==> src/rtl/audio_viz_pkg.sv <==
`default_nettype none
// ============================================================================
// Module   : audio_viz_pkg
// Brief    : Shared FSM state type and default frame/FFT constants.
// Revision : 1.0
// ============================================================================
package audio_viz_pkg;
    typedef enum logic [2:0] {
        IDLE = 3'd0,
        FILL = 3'd1,
        KICK = 3'd2,
        WAIT = 3'd3,
        HOLD = 3'd4
    } state_t;

    localparam int C_N_POINTS    = 256;
    localparam int C_SAMPLE_W    = 24;
    localparam int C_FFT_TIMEOUT = 4096;
endpackage
`default_nettype wire

==> src/rtl/fft_frame_ctrl_if.sv <==
`default_nettype none
// ============================================================================
// Module   : fft_frame_ctrl_if
// Brief    : Sample stream, FFT buffer and display handshake bundle.
// Revision : 1.0
// ============================================================================
interface fft_frame_ctrl_if
    import audio_viz_pkg::*;
#(
    parameter int N_POINTS = C_N_POINTS,
    parameter int SAMPLE_W = C_SAMPLE_W
);
    localparam int ADDR_W = $clog2(N_POINTS);

    logic                trig;
    logic                cont_mode;
    logic                sample_valid;
    logic [SAMPLE_W-1:0] sample_in;
    logic                buf_we;
    logic [ADDR_W-1:0]   buf_addr;
    logic [SAMPLE_W-1:0] buf_wdata;
    logic                fft_start;
    logic                fft_done;
    logic                frame_ready;
    logic                frame_ack;
    logic                busy;
    logic                err;
    logic                err_clr;
    logic [15:0]         drop_cnt;

    modport master (
        output trig, cont_mode, sample_valid, sample_in, fft_done, frame_ack, err_clr,
        input  buf_we, buf_addr, buf_wdata, fft_start, frame_ready, busy, err, drop_cnt
    );

    modport slave (
        input  trig, cont_mode, sample_valid, sample_in, fft_done, frame_ack, err_clr,
        output buf_we, buf_addr, buf_wdata, fft_start, frame_ready, busy, err, drop_cnt
    );
endinterface
`default_nettype wire

==> src/rtl/sat_counter.sv <==
`default_nettype none
// ============================================================================
// Module   : sat_counter
// Brief    : Up-counter that sticks at all-ones instead of wrapping.
// Revision : 1.0
// ============================================================================
module sat_counter #(
    parameter int WIDTH = 16
) (
    input  wire logic             clk,
    input  wire logic             rst,
    input  wire logic             inc,
    input  wire logic             clr,
    output logic [WIDTH-1:0]      count
);
    always_ff @(posedge clk or posedge rst) begin
        if (rst) begin
            count <= '0;
        end else if (clr) begin
            count <= '0;
        end else if (inc && (count != '1)) begin
            count <= count + 1'b1;
        end
    end
endmodule
`default_nettype wire

==> src/rtl/fft_frame_ctrl.sv <==
`default_nettype none
// ============================================================================
// Module   : fft_frame_ctrl
// Brief    : Captures N_POINTS samples into the FFT buffer, kicks the FFT,
//            waits for completion with timeout and holds the frame for display.
// Revision : 1.0
// ============================================================================
module fft_frame_ctrl
    import audio_viz_pkg::*;
#(
    parameter int N_POINTS    = C_N_POINTS,
    parameter int SAMPLE_W    = C_SAMPLE_W,
    parameter int FFT_TIMEOUT = C_FFT_TIMEOUT
) (
    input  wire logic       clk,
    input  wire logic       rst,
    fft_frame_ctrl_if.slave bus
);
    localparam int ADDR_W = $clog2(N_POINTS);
    localparam int TMO_W  = $clog2(FFT_TIMEOUT);

    state_t              r_state;
    state_t              w_next;
    logic [ADDR_W-1:0]   r_wr_addr;
    logic [TMO_W-1:0]    r_tmo_cnt;
    logic                r_buf_we;
    logic [ADDR_W-1:0]   r_buf_addr;
    logic [SAMPLE_W-1:0] r_buf_wdata;
    logic                r_fft_start;
    logic                r_frame_ready;
    logic                r_err;
    logic                w_accept;
    logic                w_last;
    logic                w_done;
    logic                w_timeout;
    logic                w_ack;
    logic                w_drop;

    always_comb begin
        w_accept  = (r_state == FILL) && bus.sample_valid;
        w_last    = w_accept && (r_wr_addr == ADDR_W'(N_POINTS - 1));
        w_done    = (r_state == WAIT) && bus.fft_done;
        // Done has priority: a timeout is only declared without a coincident done.
        w_timeout = (r_state == WAIT) && !bus.fft_done
                    && (r_tmo_cnt == TMO_W'(FFT_TIMEOUT - 1));
        w_ack     = (r_state == HOLD) && bus.frame_ack;
        w_drop    = bus.sample_valid
                    && ((r_state == KICK) || (r_state == WAIT) || (r_state == HOLD));
    end

    always_comb begin
        w_next = r_state;
        case (r_state)
            IDLE:    if (bus.trig || bus.cont_mode) w_next = FILL;
            FILL:    if (w_last) w_next = KICK;
            KICK:    w_next = WAIT;
            WAIT:    if (w_done) w_next = HOLD;
                     else if (w_timeout) w_next = IDLE;
            HOLD:    if (w_ack) w_next = bus.cont_mode ? FILL : IDLE;
            default: w_next = IDLE;
        endcase
    end

    always_ff @(posedge clk or posedge rst) begin
        if (rst) r_state <= IDLE;
        else     r_state <= w_next;
    end

    // Counter is zero during KICK, so the abort lands FFT_TIMEOUT cycles after fft_start.
    always_ff @(posedge clk or posedge rst) begin
        if (rst) begin
            r_wr_addr <= '0;
            r_tmo_cnt <= '0;
        end else begin
            if (r_state != FILL) r_wr_addr <= '0;
            else if (w_accept)   r_wr_addr <= r_wr_addr + 1'b1;
            if ((r_state == KICK) || (r_state == WAIT)) r_tmo_cnt <= r_tmo_cnt + 1'b1;
            else                                        r_tmo_cnt <= '0;
        end
    end

    always_ff @(posedge clk or posedge rst) begin
        if (rst) begin
            r_buf_we      <= 1'b0;
            r_buf_addr    <= '0;
            r_buf_wdata   <= '0;
            r_fft_start   <= 1'b0;
            r_frame_ready <= 1'b0;
            r_err         <= 1'b0;
        end else begin
            r_buf_we    <= w_accept;
            r_fft_start <= w_last;
            if (w_accept) begin
                r_buf_addr  <= r_wr_addr;
                r_buf_wdata <= bus.sample_in;
            end
            if (w_done)     r_frame_ready <= 1'b1;
            else if (w_ack) r_frame_ready <= 1'b0;
            if (w_timeout)        r_err <= 1'b1;
            else if (bus.err_clr) r_err <= 1'b0;
        end
    end

    sat_counter #(.WIDTH(16)) u_drop_cnt (
        .clk   (clk),
        .rst   (rst),
        .inc   (w_drop),
        .clr   (1'b0),
        .count (bus.drop_cnt)
    );

    assign bus.buf_we      = r_buf_we;
    assign bus.buf_addr    = r_buf_addr;
    assign bus.buf_wdata   = r_buf_wdata;
    assign bus.fft_start   = r_fft_start;
    assign bus.frame_ready = r_frame_ready;
    assign bus.err         = r_err;
    assign bus.busy        = (r_state != IDLE);
endmodule
`default_nettype wire

==> src/flat_wrapper.sv <==
// flat-port wrapper written by rule: the top's interface ports become plain ports
module fft_frame_ctrl_flat import audio_viz_pkg::*;
#(
    parameter int N_POINTS    = C_N_POINTS,
    parameter int SAMPLE_W    = C_SAMPLE_W,
    parameter int FFT_TIMEOUT = C_FFT_TIMEOUT
)
  (clk, rst, bus_trig, bus_cont_mode, bus_sample_valid, bus_sample_in, bus_fft_done, bus_frame_ack, bus_err_clr, bus_buf_we, bus_buf_addr, bus_buf_wdata, bus_fft_start, bus_frame_ready, bus_busy, bus_err, bus_drop_cnt);
  fft_frame_ctrl_if #(.N_POINTS(N_POINTS), .SAMPLE_W(SAMPLE_W)) bus_i ();
  input  wire logic clk;
  input  wire logic rst;
  input wire logic [$bits(bus_i.trig)-1:0] bus_trig;
  input wire logic [$bits(bus_i.cont_mode)-1:0] bus_cont_mode;
  input wire logic [$bits(bus_i.sample_valid)-1:0] bus_sample_valid;
  input wire logic [$bits(bus_i.sample_in)-1:0] bus_sample_in;
  input wire logic [$bits(bus_i.fft_done)-1:0] bus_fft_done;
  input wire logic [$bits(bus_i.frame_ack)-1:0] bus_frame_ack;
  input wire logic [$bits(bus_i.err_clr)-1:0] bus_err_clr;
  output wire logic [$bits(bus_i.buf_we)-1:0] bus_buf_we;
  output wire logic [$bits(bus_i.buf_addr)-1:0] bus_buf_addr;
  output wire logic [$bits(bus_i.buf_wdata)-1:0] bus_buf_wdata;
  output wire logic [$bits(bus_i.fft_start)-1:0] bus_fft_start;
  output wire logic [$bits(bus_i.frame_ready)-1:0] bus_frame_ready;
  output wire logic [$bits(bus_i.busy)-1:0] bus_busy;
  output wire logic [$bits(bus_i.err)-1:0] bus_err;
  output wire logic [$bits(bus_i.drop_cnt)-1:0] bus_drop_cnt;
  assign bus_i.trig = bus_trig;
  assign bus_i.cont_mode = bus_cont_mode;
  assign bus_i.sample_valid = bus_sample_valid;
  assign bus_i.sample_in = bus_sample_in;
  assign bus_i.fft_done = bus_fft_done;
  assign bus_i.frame_ack = bus_frame_ack;
  assign bus_i.err_clr = bus_err_clr;
  assign bus_buf_we = bus_i.buf_we;
  assign bus_buf_addr = bus_i.buf_addr;
  assign bus_buf_wdata = bus_i.buf_wdata;
  assign bus_fft_start = bus_i.fft_start;
  assign bus_frame_ready = bus_i.frame_ready;
  assign bus_busy = bus_i.busy;
  assign bus_err = bus_i.err;
  assign bus_drop_cnt = bus_i.drop_cnt;
  fft_frame_ctrl #(.N_POINTS(N_POINTS), .SAMPLE_W(SAMPLE_W), .FFT_TIMEOUT(FFT_TIMEOUT)) u_core (.clk(clk), .rst(rst), .bus(bus_i));
endmodule
==> config.mk <==
export PLATFORM = ihp-sg13g2
export DESIGN_NAME = fft_frame_ctrl_flat
export DESIGN_NICKNAME = d
export VERILOG_FILES = /design/src/rtl/audio_viz_pkg.sv /design/src/rtl/fft_frame_ctrl_if.sv /design/src/rtl/sat_counter.sv /design/src/rtl/fft_frame_ctrl.sv /design/src/flat_wrapper.sv
export SDC_FILE = /design/constraint.sdc
export NUM_CORES = 1
export LEC_CHECK = 0
export BUFFER_PORTS_ARGS = -buffer_cell sg13g2_buf_2
export CAP_MARGIN = 10
export CORE_MARGIN = 17
export CORE_UTILIZATION = 30
export CTS_CLUSTER_DIAMETER = 120
export DETAILED_ROUTE_END_ITERATION = 10
export RECOVER_POWER = 100
export SYNTH_ARGS = -nofsm -noshare
export SYNTH_HDL_FRONTEND = slang
export SYNTH_HIERARCHICAL = 1
export SYNTH_SLANG_ARGS = --single-unit
==> constraint.sdc <==
create_clock -name clk -period 1.63 [get_ports clk]
set_clock_uncertainty 0.1 [all_clocks]
set_input_delay 0.0815 -clock clk [delete_from_list [all_inputs] [get_ports clk]]
set_output_delay 0.0815 -clock clk [all_outputs]
set_load 0.05 [all_outputs]
==> metrics.yaml, run 1 <==
outcome:
  status: "finished with violations"
  violations: "fanout limit"
timing:
  tns_ns: 0
  final_max_slew_viol_count: 0
  max_slew_margin_pct: 87.5
  drv_fanout: 1
  setup_viol: 0
  worst_slew_pin_slew_ns: 0.312
  whs_ns: 0.0264
  fmax_mhz: 654
  layout_min_cycle_time_ns: 1.53
  period_share_pct: 93.8
  hold_violations: 0
placement:
  place_congestion: 0.495
  post-dp-hpwl_microns: 8660
  port_buffers: 84
setup_path:
  r2r_end: "u_core/bus.err"
  critPathRequiredTime_ns: 1.70
  worstSetupPathType: "reg2reg"
  cp.arrival_ns: 1.60
  startpoint: "u_core/r_tmo_cnt[5]"
  crit_path_max_fanout: 5
  crit_end: "u_core/bus.err"
  r2r_slack_ns: 0.10
  worstSetupEndpointType: "flip-flop"
  worst_setup_path_start_kind: "flip-flop"
  worstRegToRegCells: 5
  r2r-start: "u_core/r_tmo_cnt[5]"
global_routing:
  grt.total_usage_pct: 5.48
  grt_max_degree: 20
  antenna_found_initial: 0
  grt_pass1_wl_microns: 19300
  grt-ovfl-total: 0
  grt_pass1_vias: 2881
finish:
  insertedDiodeCount: 0
  area_growth_pct: 34.4
  drive_gt1_share_pct: 11.7
  final_util_pct: 41.3
  finalNetCount: 492
floorplan:
  core-area_sq_mm: 0.0199
  fp-row-count: 37
  chipHeight_microns: 177
  taps: 0
  dieWidth_microns: 177
  start_util_pct: 30.7
  die_area_sq_mm: 0.0313
  ios: 85
cts:
  path_clk_slew_ns: 0.03
  htree_num_levels: 4
  clock_path_buffers: 2
  numCtsBuffers: 17
  cts_tree: "built"
  cts_root_buf: "buf_8"
  cts_num_sinks: 75
  clock_latency_ns: 0.29
synthesis:
  synth_area_leader_cell: "dfrbpq_1"
  ys_seq_area_share_pct: 59.9
  synth_cell_types: 28
  synth_top_area_share_pct: 59.9
  synth_seq_cells: 75
  synthTopCellsByCount: "dfrbpq_1 (75), nor2_1 (38), mux2_1 (35)"
  netlist_instances: 299
  synth.cell_area_sq_mm: 0.00613
  post-synth-top-count-cell: "dfrbpq_1"
  synth_nets: 331
  syn_avg_cell_area_sq_um: 20.5
  ys_warn_count: 5
  synth-main-ff-cell: "dfrbpq_1"
  synthTopCellsByArea: "dfrbpq_1 (60%), mux2_1 (10%), nor2_1 (4.5%)"
pwr:
  p_total_uw: 5490
  power_leakage_uw: 0.787
  peakVddDrop_v: 0.0128
  pwr_density_cell_mw_per_mm2: 666
min_path:
  min_path_cells: 4
  hold_class: "in2reg"
routing:
  metal2Wirelength_microns: 6440
  drt_first_iter_violations: 115
  wl_metal3_microns: 5410
  metal4RoutedLength_microns: 54
  drc: 0
  postRouteAntennaNets: 0
  num_vias: 2653
  wl_per_cell_microns: 25.7
  drt_first_pass_iters: 4
  routed_via_density: 5.73
  wl_microns: 11900
flow_run:
  cap_violations: 0
report_power, final:
group	switching, uW	total, uW	internal [uW]
logic	381	602	221
registers	80.7	2790	2710
clock network	617	2090	1470
area by class of cell:
class / instances / area, sq um
tie: 1 / 7.26
timing repair buffer: 151 / 1440
multi-input combinational: 199 / 2260
clock inverter: 5 / 27.2
sequential: 75 / 3670
clock buffer: 17 / 749
inverter: 15 / 83.5
fill: 1202 / 11700
routing by layer:
metal	up-vias	global-route usage (%)	part of all wire [%]
Metal3	9	8.74	45
Metal2	1218	13.7	54
Metal5	-	0	0
Metal1	1426	-	-
Metal4	0	0	0.45
how the worst min path moves through the flow:
stage	from	endpoint	slack, ns
CTS	bus_trig	u_core/r_state[0]	0.02
detailed placement	bus_frame_ack	u_core/r_state[2]	0.16
global placement	bus_frame_ack	u_core/r_state[2]	0.16
finish	bus_trig	u_core/r_state[0]	0.03
floorplan	bus_frame_ack	u_core/r_state[2]	0.06
global route	bus_trig	u_core/r_state[0]	0.03
sequential cells by signal (all words and copies together) (netlist names):
signal	flops
u_core/bus.buf_addr	8
u_core/bus.buf_wdata	24
u_core/bus.buf_we	1
u_core/bus.err	1
u_core/bus.fft_start	1
u_core/bus.frame_ready	1
u_core/r_state	3
u_core/r_tmo_cnt	12
u_core/r_wr_addr	8
u_core/u_drop_cnt/count	16
placed cells by master, fill, tap and decap left out, types with 3 or more instances in the layout:
| cell type | n |
|---|---|
| a21oi_1 | 15 |
| and4_1 | 5 |
| buf_1 | 88 |
| buf_16 | 16 |
| buf_2 | 31 |
| dfrbpq_1 | 75 |
| dlygate4sd3_1 | 32 |
| inv_1 | 19 |
| mux2_1 | 35 |
| nand2_1 | 15 |
| nand3_1 | 13 |
| nand4_1 | 10 |
| nor2_1 | 38 |
| nor2b_1 | 7 |
| nor3_1 | 21 |
| nor4_2 | 3 |
| o21ai_1 | 7 |
| xnor2_1 | 11 |
| xor2_1 | 8 |
stage by stage:
| stage | worst slack (ns) | instances | instance area, sq um |
|---|---|---|---|
| 6_report | 0.102 | 463 | 8240 |
| 5_1_grt | -0.00327 | 463 | 8240 |
| 4_1_cts | 0.0346 | 459 | 8310 |
| 3_5_place_dp | 0.0394 | 405 | 7010 |
| 3_3_place_gp | 0.142 | 405 | 7010 |
| 2_1_floorplan | 0.0954 | 299 | 6130 |
cell families after synthesis:
group	synth area share [%]
and+or+nand+nor	18.0
DFF	59.9
muxes	10.4
AOI/OAI and AO/OA	3.85
buffers and inverters	3.26
xor gates and xnor gates	4.50
other	0.118
critical path, stage by stage (launching register included):
cell and delay [ns]:
dfrbpq_1 0.22, nand4_1 0.30, nor4_2 0.23, nand2_1 0.09, o21ai_1 0.09, dlygate4sd3_1 0.38
repair_timing:
action | in CTS | in global routing
endpoints found under the hold margin | 34 | 0
endpoints found under the setup margin | 0 | 4
gates resized for setup | 0 | 1
setup buffers | 0 | 4
hold buffers | 32 | 0
Power figures use the tool's default switching activity.
==> run 2, diff against run 1 <==
--- a/config.mk
+++ b/config.mk
@@ -5,6 +5,7 @@
 export SDC_FILE = /design/constraint.sdc
 export NUM_CORES = 1
 export LEC_CHECK = 0
+export ABC_AREA = 1
 export BUFFER_PORTS_ARGS = -buffer_cell sg13g2_buf_2
 export CAP_MARGIN = 10
 export CORE_MARGIN = 17
==> metrics.yaml, run 2 <==
finish:
  stdcell_count: 543
  largest_reg_flops: 24
  area_growth_pct: 38.1
  most-common-layout-cells: "buf_1 (105), dfrbpq_1 (71), inv_1 (50)"
  multi_input_area_sq_mm: 0.00221
  finalNetCount: 562
  layout_commonest_cell: "buf_1"
  register_area_sq_mm: 0.00368
  fillers: 1189
  final_cell_area_sq_mm: 0.00861
  insertedDiodeCount: 0
  drive_gt1_share_pct: 17.1
routing:
  wl_per_cell_microns: 22.9
  postRouteAntennaNets: 0
  drc: 0
  routed_via_density: 5.44
  num_vias: 2955
  drt_first_iter_violations: 205
  drt_first_pass_iters: 4
  wl_microns: 12400
timing:
  max_slew_margin_pct: 89.4
  final_max_slew_viol_count: 0
  drv_fanout: 1
  fmax_mhz: 603
  grt_setup_unrepaired: "true"
  worst_slew_pin_slew_ns: 0.266
  setup_viol: 14
  hold_violations: 0
  layout_setup_ws_ns: -0.0287
  period_share_pct: 102
  layout_min_cycle_time_ns: 1.66
outcome:
  violations: "fanout limit, setup timing"
  status: "finished with violations"
min_path:
  hold_class: "in2async"
floorplan:
  chipHeight_microns: 178
  die_area_sq_mm: 0.0317
  ios: 85
  core-area_sq_mm: 0.0201
  fp-row-count: 37
  taps: 0
  start_util_pct: 31.0
  dieWidth_microns: 178
placement:
  place_congestion: 0.502
  place_area_sq_mm: 0.00713
  dp_slack_ns: -0.00741
  port_buffers: 84
  post-dp-hpwl_microns: 8920
  place_inst: 463
global_routing:
  grt-ovfl-total: 0
  grt_max_degree: 19
  antenna_found_initial: 0
  grt_pass1_wl_microns: 19300
  grt_pass1_vias: 3004
  grt.total_usage_pct: 5.39
cts:
  cts_root_buf: "buf_8"
  clock_latency_ns: 0.30
  cts_num_sinks: 75
  path_clk_slew_ns: 0.03
  cts_tree: "built"
  clock_path_buffers: 2
  numCtsBuffers: 17
  htree_num_levels: 4
setup_path:
  path_cells: "nand2_2 > nor3_2 > nand4_1 > nor3_2 > nand4_1 > nor3_2 > nand3_1 > nand2_2 > nand2_2 > buf_8 > nand2_2 > nand2_2"
  worstSetupPathType: "reg2reg"
  crit_family: "simple AND/OR/NAND/NOR gates"
  r2r_slack_ns: -0.03
  crit_end: "u_core/u_drop_cnt/count[8]"
  slowest_delay_ns: 0.20
  crit_path_max_fanout: 8
  crit_top_cell: "nand2_2"
  worst-path-buf-inv: 1
  crit_cells: 12
  critPathRequiredTime_ns: 1.70
  worstSetupEndpointType: "flip-flop"
  critPathSlowestCell: "dfrbpq_2"
  r2r-start: "u_core/u_drop_cnt/count[0]"
  startpoint: "u_core/u_drop_cnt/count[0]"
  worst_setup_path_start_kind: "flip-flop"
  cp.arrival_ns: 1.73
  r2r_end: "u_core/u_drop_cnt/count[8]"
  worstRegToRegCells: 12
synthesis:
  synth.cell_area_sq_mm: 0.00623
  synth-main-ff-cell: "dfrbpq_1"
  syn_avg_cell_area_sq_um: 17.7
  netlist_instances: 353
  synthTopCellsByArea: "dfrbpq_1 (59%), mux2_1 (7.6%), nand2_1 (5.5%)"
  synthTopCellsByCount: "dfrbpq_1 (75), nand2_1 (47), inv_1 (46)"
  synth_top_area_share_pct: 59.0
  synth_cell_types: 21
  synth_area_leader_cell: "dfrbpq_1"
  ys_seq_area_share_pct: 59.0
  synth_seq_cells: 75
  ys_warn_count: 5
  post-synth-top-count-cell: "dfrbpq_1"
pwr:
  power_leakage_uw: 0.780
  p_total_uw: 7360
  pwr_density_cell_mw_per_mm2: 855
  peakVddDrop_v: 0.00756
flow_run:
  cap_violations: 0
==> run 2: changes by cell type after synthesis, sizes merged, moves of 5 or more <==
cell / previous run / this run
nand3: 13 / 22
mux2: 35 / 26
xnor2: 11 / 0
nor3: 21 / 36
nor2: 38 / 46
nand4: 10 / 5
and4: 5 / 0
inv: 15 / 46
nand2: 15 / 55
xor2: 8 / 0
==> run 2: report_power, final <==
group | total, uW | internal, uW | switching [uW]
sequential | 3330 | 3170 | 166
clock | 2180 | 1540 | 636
combinational | 1840 | 586 | 1260
==> run 2: cell type report <==
type	count	area share, %
multi-input combinational	221	25.7
clock inverter	5	0.316
inverter	46	2.93
clock buffer	27	9.55
timing repair buffer	163	18.2
sequential	75	42.8
tie	6	0.506
==> run 2: cells by family (layout without fill, tap and decap cells) <==
kind of cell    count (synthesis)  count (layout)  share of synthesized area (%)
simple gates                  170             170                           23.2
other cells                     1               6                          0.116
compound gates                 25              25                           3.64
buf+inv                        56             241                           6.49
mux                            26              26                           7.57
flops                          75              75                           59.0
==> run 2: metrics by stage <==
| step | setup TNS (ns) | hold WS, ns | utilization (%) |
|---|---|---|---|
| after floorplan | -1.89 | 0.0628 | - |
| after global placement | 0 | 0.127 | 35.5 |
| after detailed placement | -0.0208 | 0.132 | 35.5 |
| after CTS | 0 | 0.0246 | 42.5 |
| after global routing | -1.70 | 0.0351 | 42.9 |
| final | -0.233 | 0.0237 | 42.9 |
==> run 2: metal layers <==
metal / GRT usage, % / vias to the layer above / wire length (microns)
Metal4: 0 / 0 / 181
Metal2: 12.8 / 1330 / 6330
Metal5: 0 / - / 0
Metal1: - / 1571 / -
Metal3: 9.13 / 54 / 5920
==> run 2: repair_timing <==
action,CTS,global route
setup endpoints to repair,4,17
gates resized for setup,0,28
setup buffers,9,9
hold buffers,30,0
endpoints found under the hold margin,32,0
pin swaps,0,6
==> run 2: worst min-delay path by stage <==
stage | from | to | depth (start not counted)
floorplan | bus_err_clr | u_core/bus.err | 1
global placement | bus_err_clr | u_core/bus.err | 2
detailed placement | bus_err_clr | u_core/bus.err | 2
CTS | rst | u_core/bus.buf_addr[2] | 2
global route | bus_trig | u_core/r_state[1] | 5
finish | rst | u_core/bus.buf_addr[2] | 2
==> run 3, diff against run 2 <==
--- a/config.mk
+++ b/config.mk
@@ -8,6 +8,7 @@
 export ABC_AREA = 1
 export BUFFER_PORTS_ARGS = -buffer_cell sg13g2_buf_2
 export CAP_MARGIN = 10
+export CORE_ASPECT_RATIO = 1.2
 export CORE_MARGIN = 17
 export CORE_UTILIZATION = 30
 export CTS_CLUSTER_DIAMETER = 120
==> constraint.sdc (replaced) <==
create_clock -name clk -period 1.8 [get_ports clk]
set_clock_uncertainty 0.1 [all_clocks]
set_input_delay 0.09 -clock clk [delete_from_list [all_inputs] [get_ports clk]]
set_output_delay 0.09 -clock clk [all_outputs]
set_load 0.05 [all_outputs]
==> metrics.yaml, run 3 (same netlist as run 2, synthesis figures left out) <==
timing:
  layout_min_cycle_time_ns: 1.67
  fmax_mhz: 600
  final_max_slew_viol_count: 0
  tns_ns: 0
  grt_setup_unrepaired: "false"
  drv_fanout: 1
  hold_violations: 0
  worst_slew_pin_slew_ns: 0.278
  period_share_pct: 92.6
  max_slew_margin_pct: 88.9
  setup_viol: 0
setup_path:
  startpoint: "u_core/u_drop_cnt/count[0]"
  slowest_delay_ns: 0.21
  path_cells: "nand2_2 > nor3_2 > nand4_1 > nor3_2 > nand4_1 > nor3_2 > nand3_1 > nand2_2 > nand2_2 > buf_1 > nand2_1 > nand2_1"
  worst_setup_path_start_kind: "flip-flop"
  crit_family: "simple AND/OR/NAND/NOR gates"
  critPathSlowestCell: "dfrbpq_2"
  worstSetupPathType: "reg2reg"
  worstSetupEndpointType: "flip-flop"
  critPathRequiredTime_ns: 1.87
  cp.arrival_ns: 1.74
  r2r-start: "u_core/u_drop_cnt/count[0]"
  crit_path_max_fanout: 6
  worst-path-buf-inv: 1
pwr:
  sw_frac_of_total_pct: 27.5
  p_switching_uw: 1810
  pwr-share-comb_pct: 24.3
  pwr_density_cell_mw_per_mm2: 788
  peakVddDrop_v: 0.00453
  p_int_uw: 4760
  p_clk_share_pct: 29.8
  power_leakage_uw: 0.803
  seq_power_share_pct: 45.9
routing:
  routed_via_density: 5.46
  postRouteAntennaNets: 0
  drt_first_pass_iters: 4
  drc: 0
  wl_per_cell_microns: 22.1
  drt_first_iter_violations: 165
  wl_microns: 11500
  num_vias: 2854
min_path:
  min_from: "bus_cont_mode"
  hold_class: "in2reg"
cts:
  clock_path_buffers: 2
  clock_latency_ns: 0.29
  path_clk_slew_ns: 0.03
  numCtsBuffers: 17
  cts_tree: "built"
  cts_num_sinks: 75
  cts_root_buf: "buf_8"
  htree_num_levels: 4
placement:
  place_inst: 461
  place_congestion: 0.498
  post-dp-hpwl_microns: 8800
  port_buffers: 84
floorplan:
  ios: 85
  taps: 0
  chipHeight_microns: 192
  core-area_sq_mm: 0.0203
  dieWidth_microns: 166
  start_util_pct: 30.7
  fp-row-count: 41
  die_area_sq_mm: 0.0318
finish:
  layout_commonest_cell: "buf_1"
  finalNetCount: 543
  stdcell_count: 523
  most-common-layout-cells: "buf_1 (89), dfrbpq_1 (71), inv_1 (51)"
  insertedDiodeCount: 0
  largest_reg_flops: 24
  area_growth_pct: 33.8
  drive_gt1_share_pct: 12.6
global_routing:
  grt.total_usage_pct: 5.11
  grt-ovfl-total: 0
  grt_max_degree: 19
  grt_pass1_vias: 3032
  grt_pass1_wl_microns: 18700
  antenna_found_initial: 0
outcome:
  status: "finished with violations"
  violations: "fanout limit"
flow_run:
  cap_violations: 0
==> run 3: cell types whose count changed in the layout (fill, tap and decap cells not counted), sizes merged <==
cell	previous run	this run
buf	160	140
==> run 3: path summary, 6_finish.rpt <==
path	endpoint	depth (start not counted)	slack, ns
worst max-delay path	u_core/u_drop_cnt/count[9]	12	0.13
worst min register to register	u_core/r_tmo_cnt[0]	1	0.17
min in group asynchronous	u_core/r_tmo_cnt[11]	3	0.38
worst max register to register	u_core/u_drop_cnt/count[9]	12	0.13
max in group asynchronous	u_core/r_wr_addr[2]	5	0.68
worst min-delay path	u_core/r_state[0]	5	0.01
==> run 3: per-layer routing <==
| layer | GRT usage (%) | wire length [microns] |
|---|---|---|
| Metal5 | 0 | 0 |
| Metal3 | 8.74 | 5590 |
| Metal2 | 12.0 | 5830 |
| Metal4 | 0 | 134 |
==> run 3: layout make-up <==
type | instances | area [sq um]
fill | 1236 | 12000
sequential | 75 | 3680
multi-input combinational | 221 | 2130
timing repair buffer | 144 | 1390
clock buffer | 26 | 815
inverter | 46 | 250
tie | 6 | 43.5
clock inverter | 5 | 27.2
==> run 3: power by group through the flow <==
| stage | combinational (uW) | sequential [uW] | clock [uW] |
|---|---|---|---|
| 5_1_grt | 1720 | 3050 | 2080 |
| 3_3_place_gp | 1650 | 3030 | 0 |
| 6_report | 1600 | 3010 | 1960 |
| 4_1_cts | 1710 | 3020 | 2010 |
| 3_5_place_dp | 1660 | 3040 | 0 |
| 2_1_floorplan | 595 | 3640 | 0 |
==> run 3: through the flow <==
stage | power, uW | setup WS [ns] | utilization, % | hold slack (ns) | cell area [sq um]
3_3_place_gp | 4680 | 0.159 | 35.0 | 0.140 | 7110
2_1_floorplan | 4240 | 0.0165 | - | 0.0713 | 6270
5_1_grt | 6850 | 0.0130 | 41.1 | 0.0103 | 8340
6_report | 6570 | 0.133 | 41.1 | 0.0104 | 8340
3_5_place_dp | 4700 | 0.0998 | 35.0 | 0.141 | 7110
4_1_cts | 6750 | 0.0998 | 41.6 | 0.00446 | 8450
==> run 3: worst reg2reg max path: cells and delay by family, from the launching register on <==
kind	cells	stage delay (ns)
buf+inv	1	0.11
simple gates	11	1.14
flops	1	0.21
==> run 3: timing repair <==
item,in CTS,in global routing
hold buffers,30,0
endpoints found under the setup margin,0,12
endpoints found under the hold margin,33,0
resized for setup,0,2
setup buffers,0,1
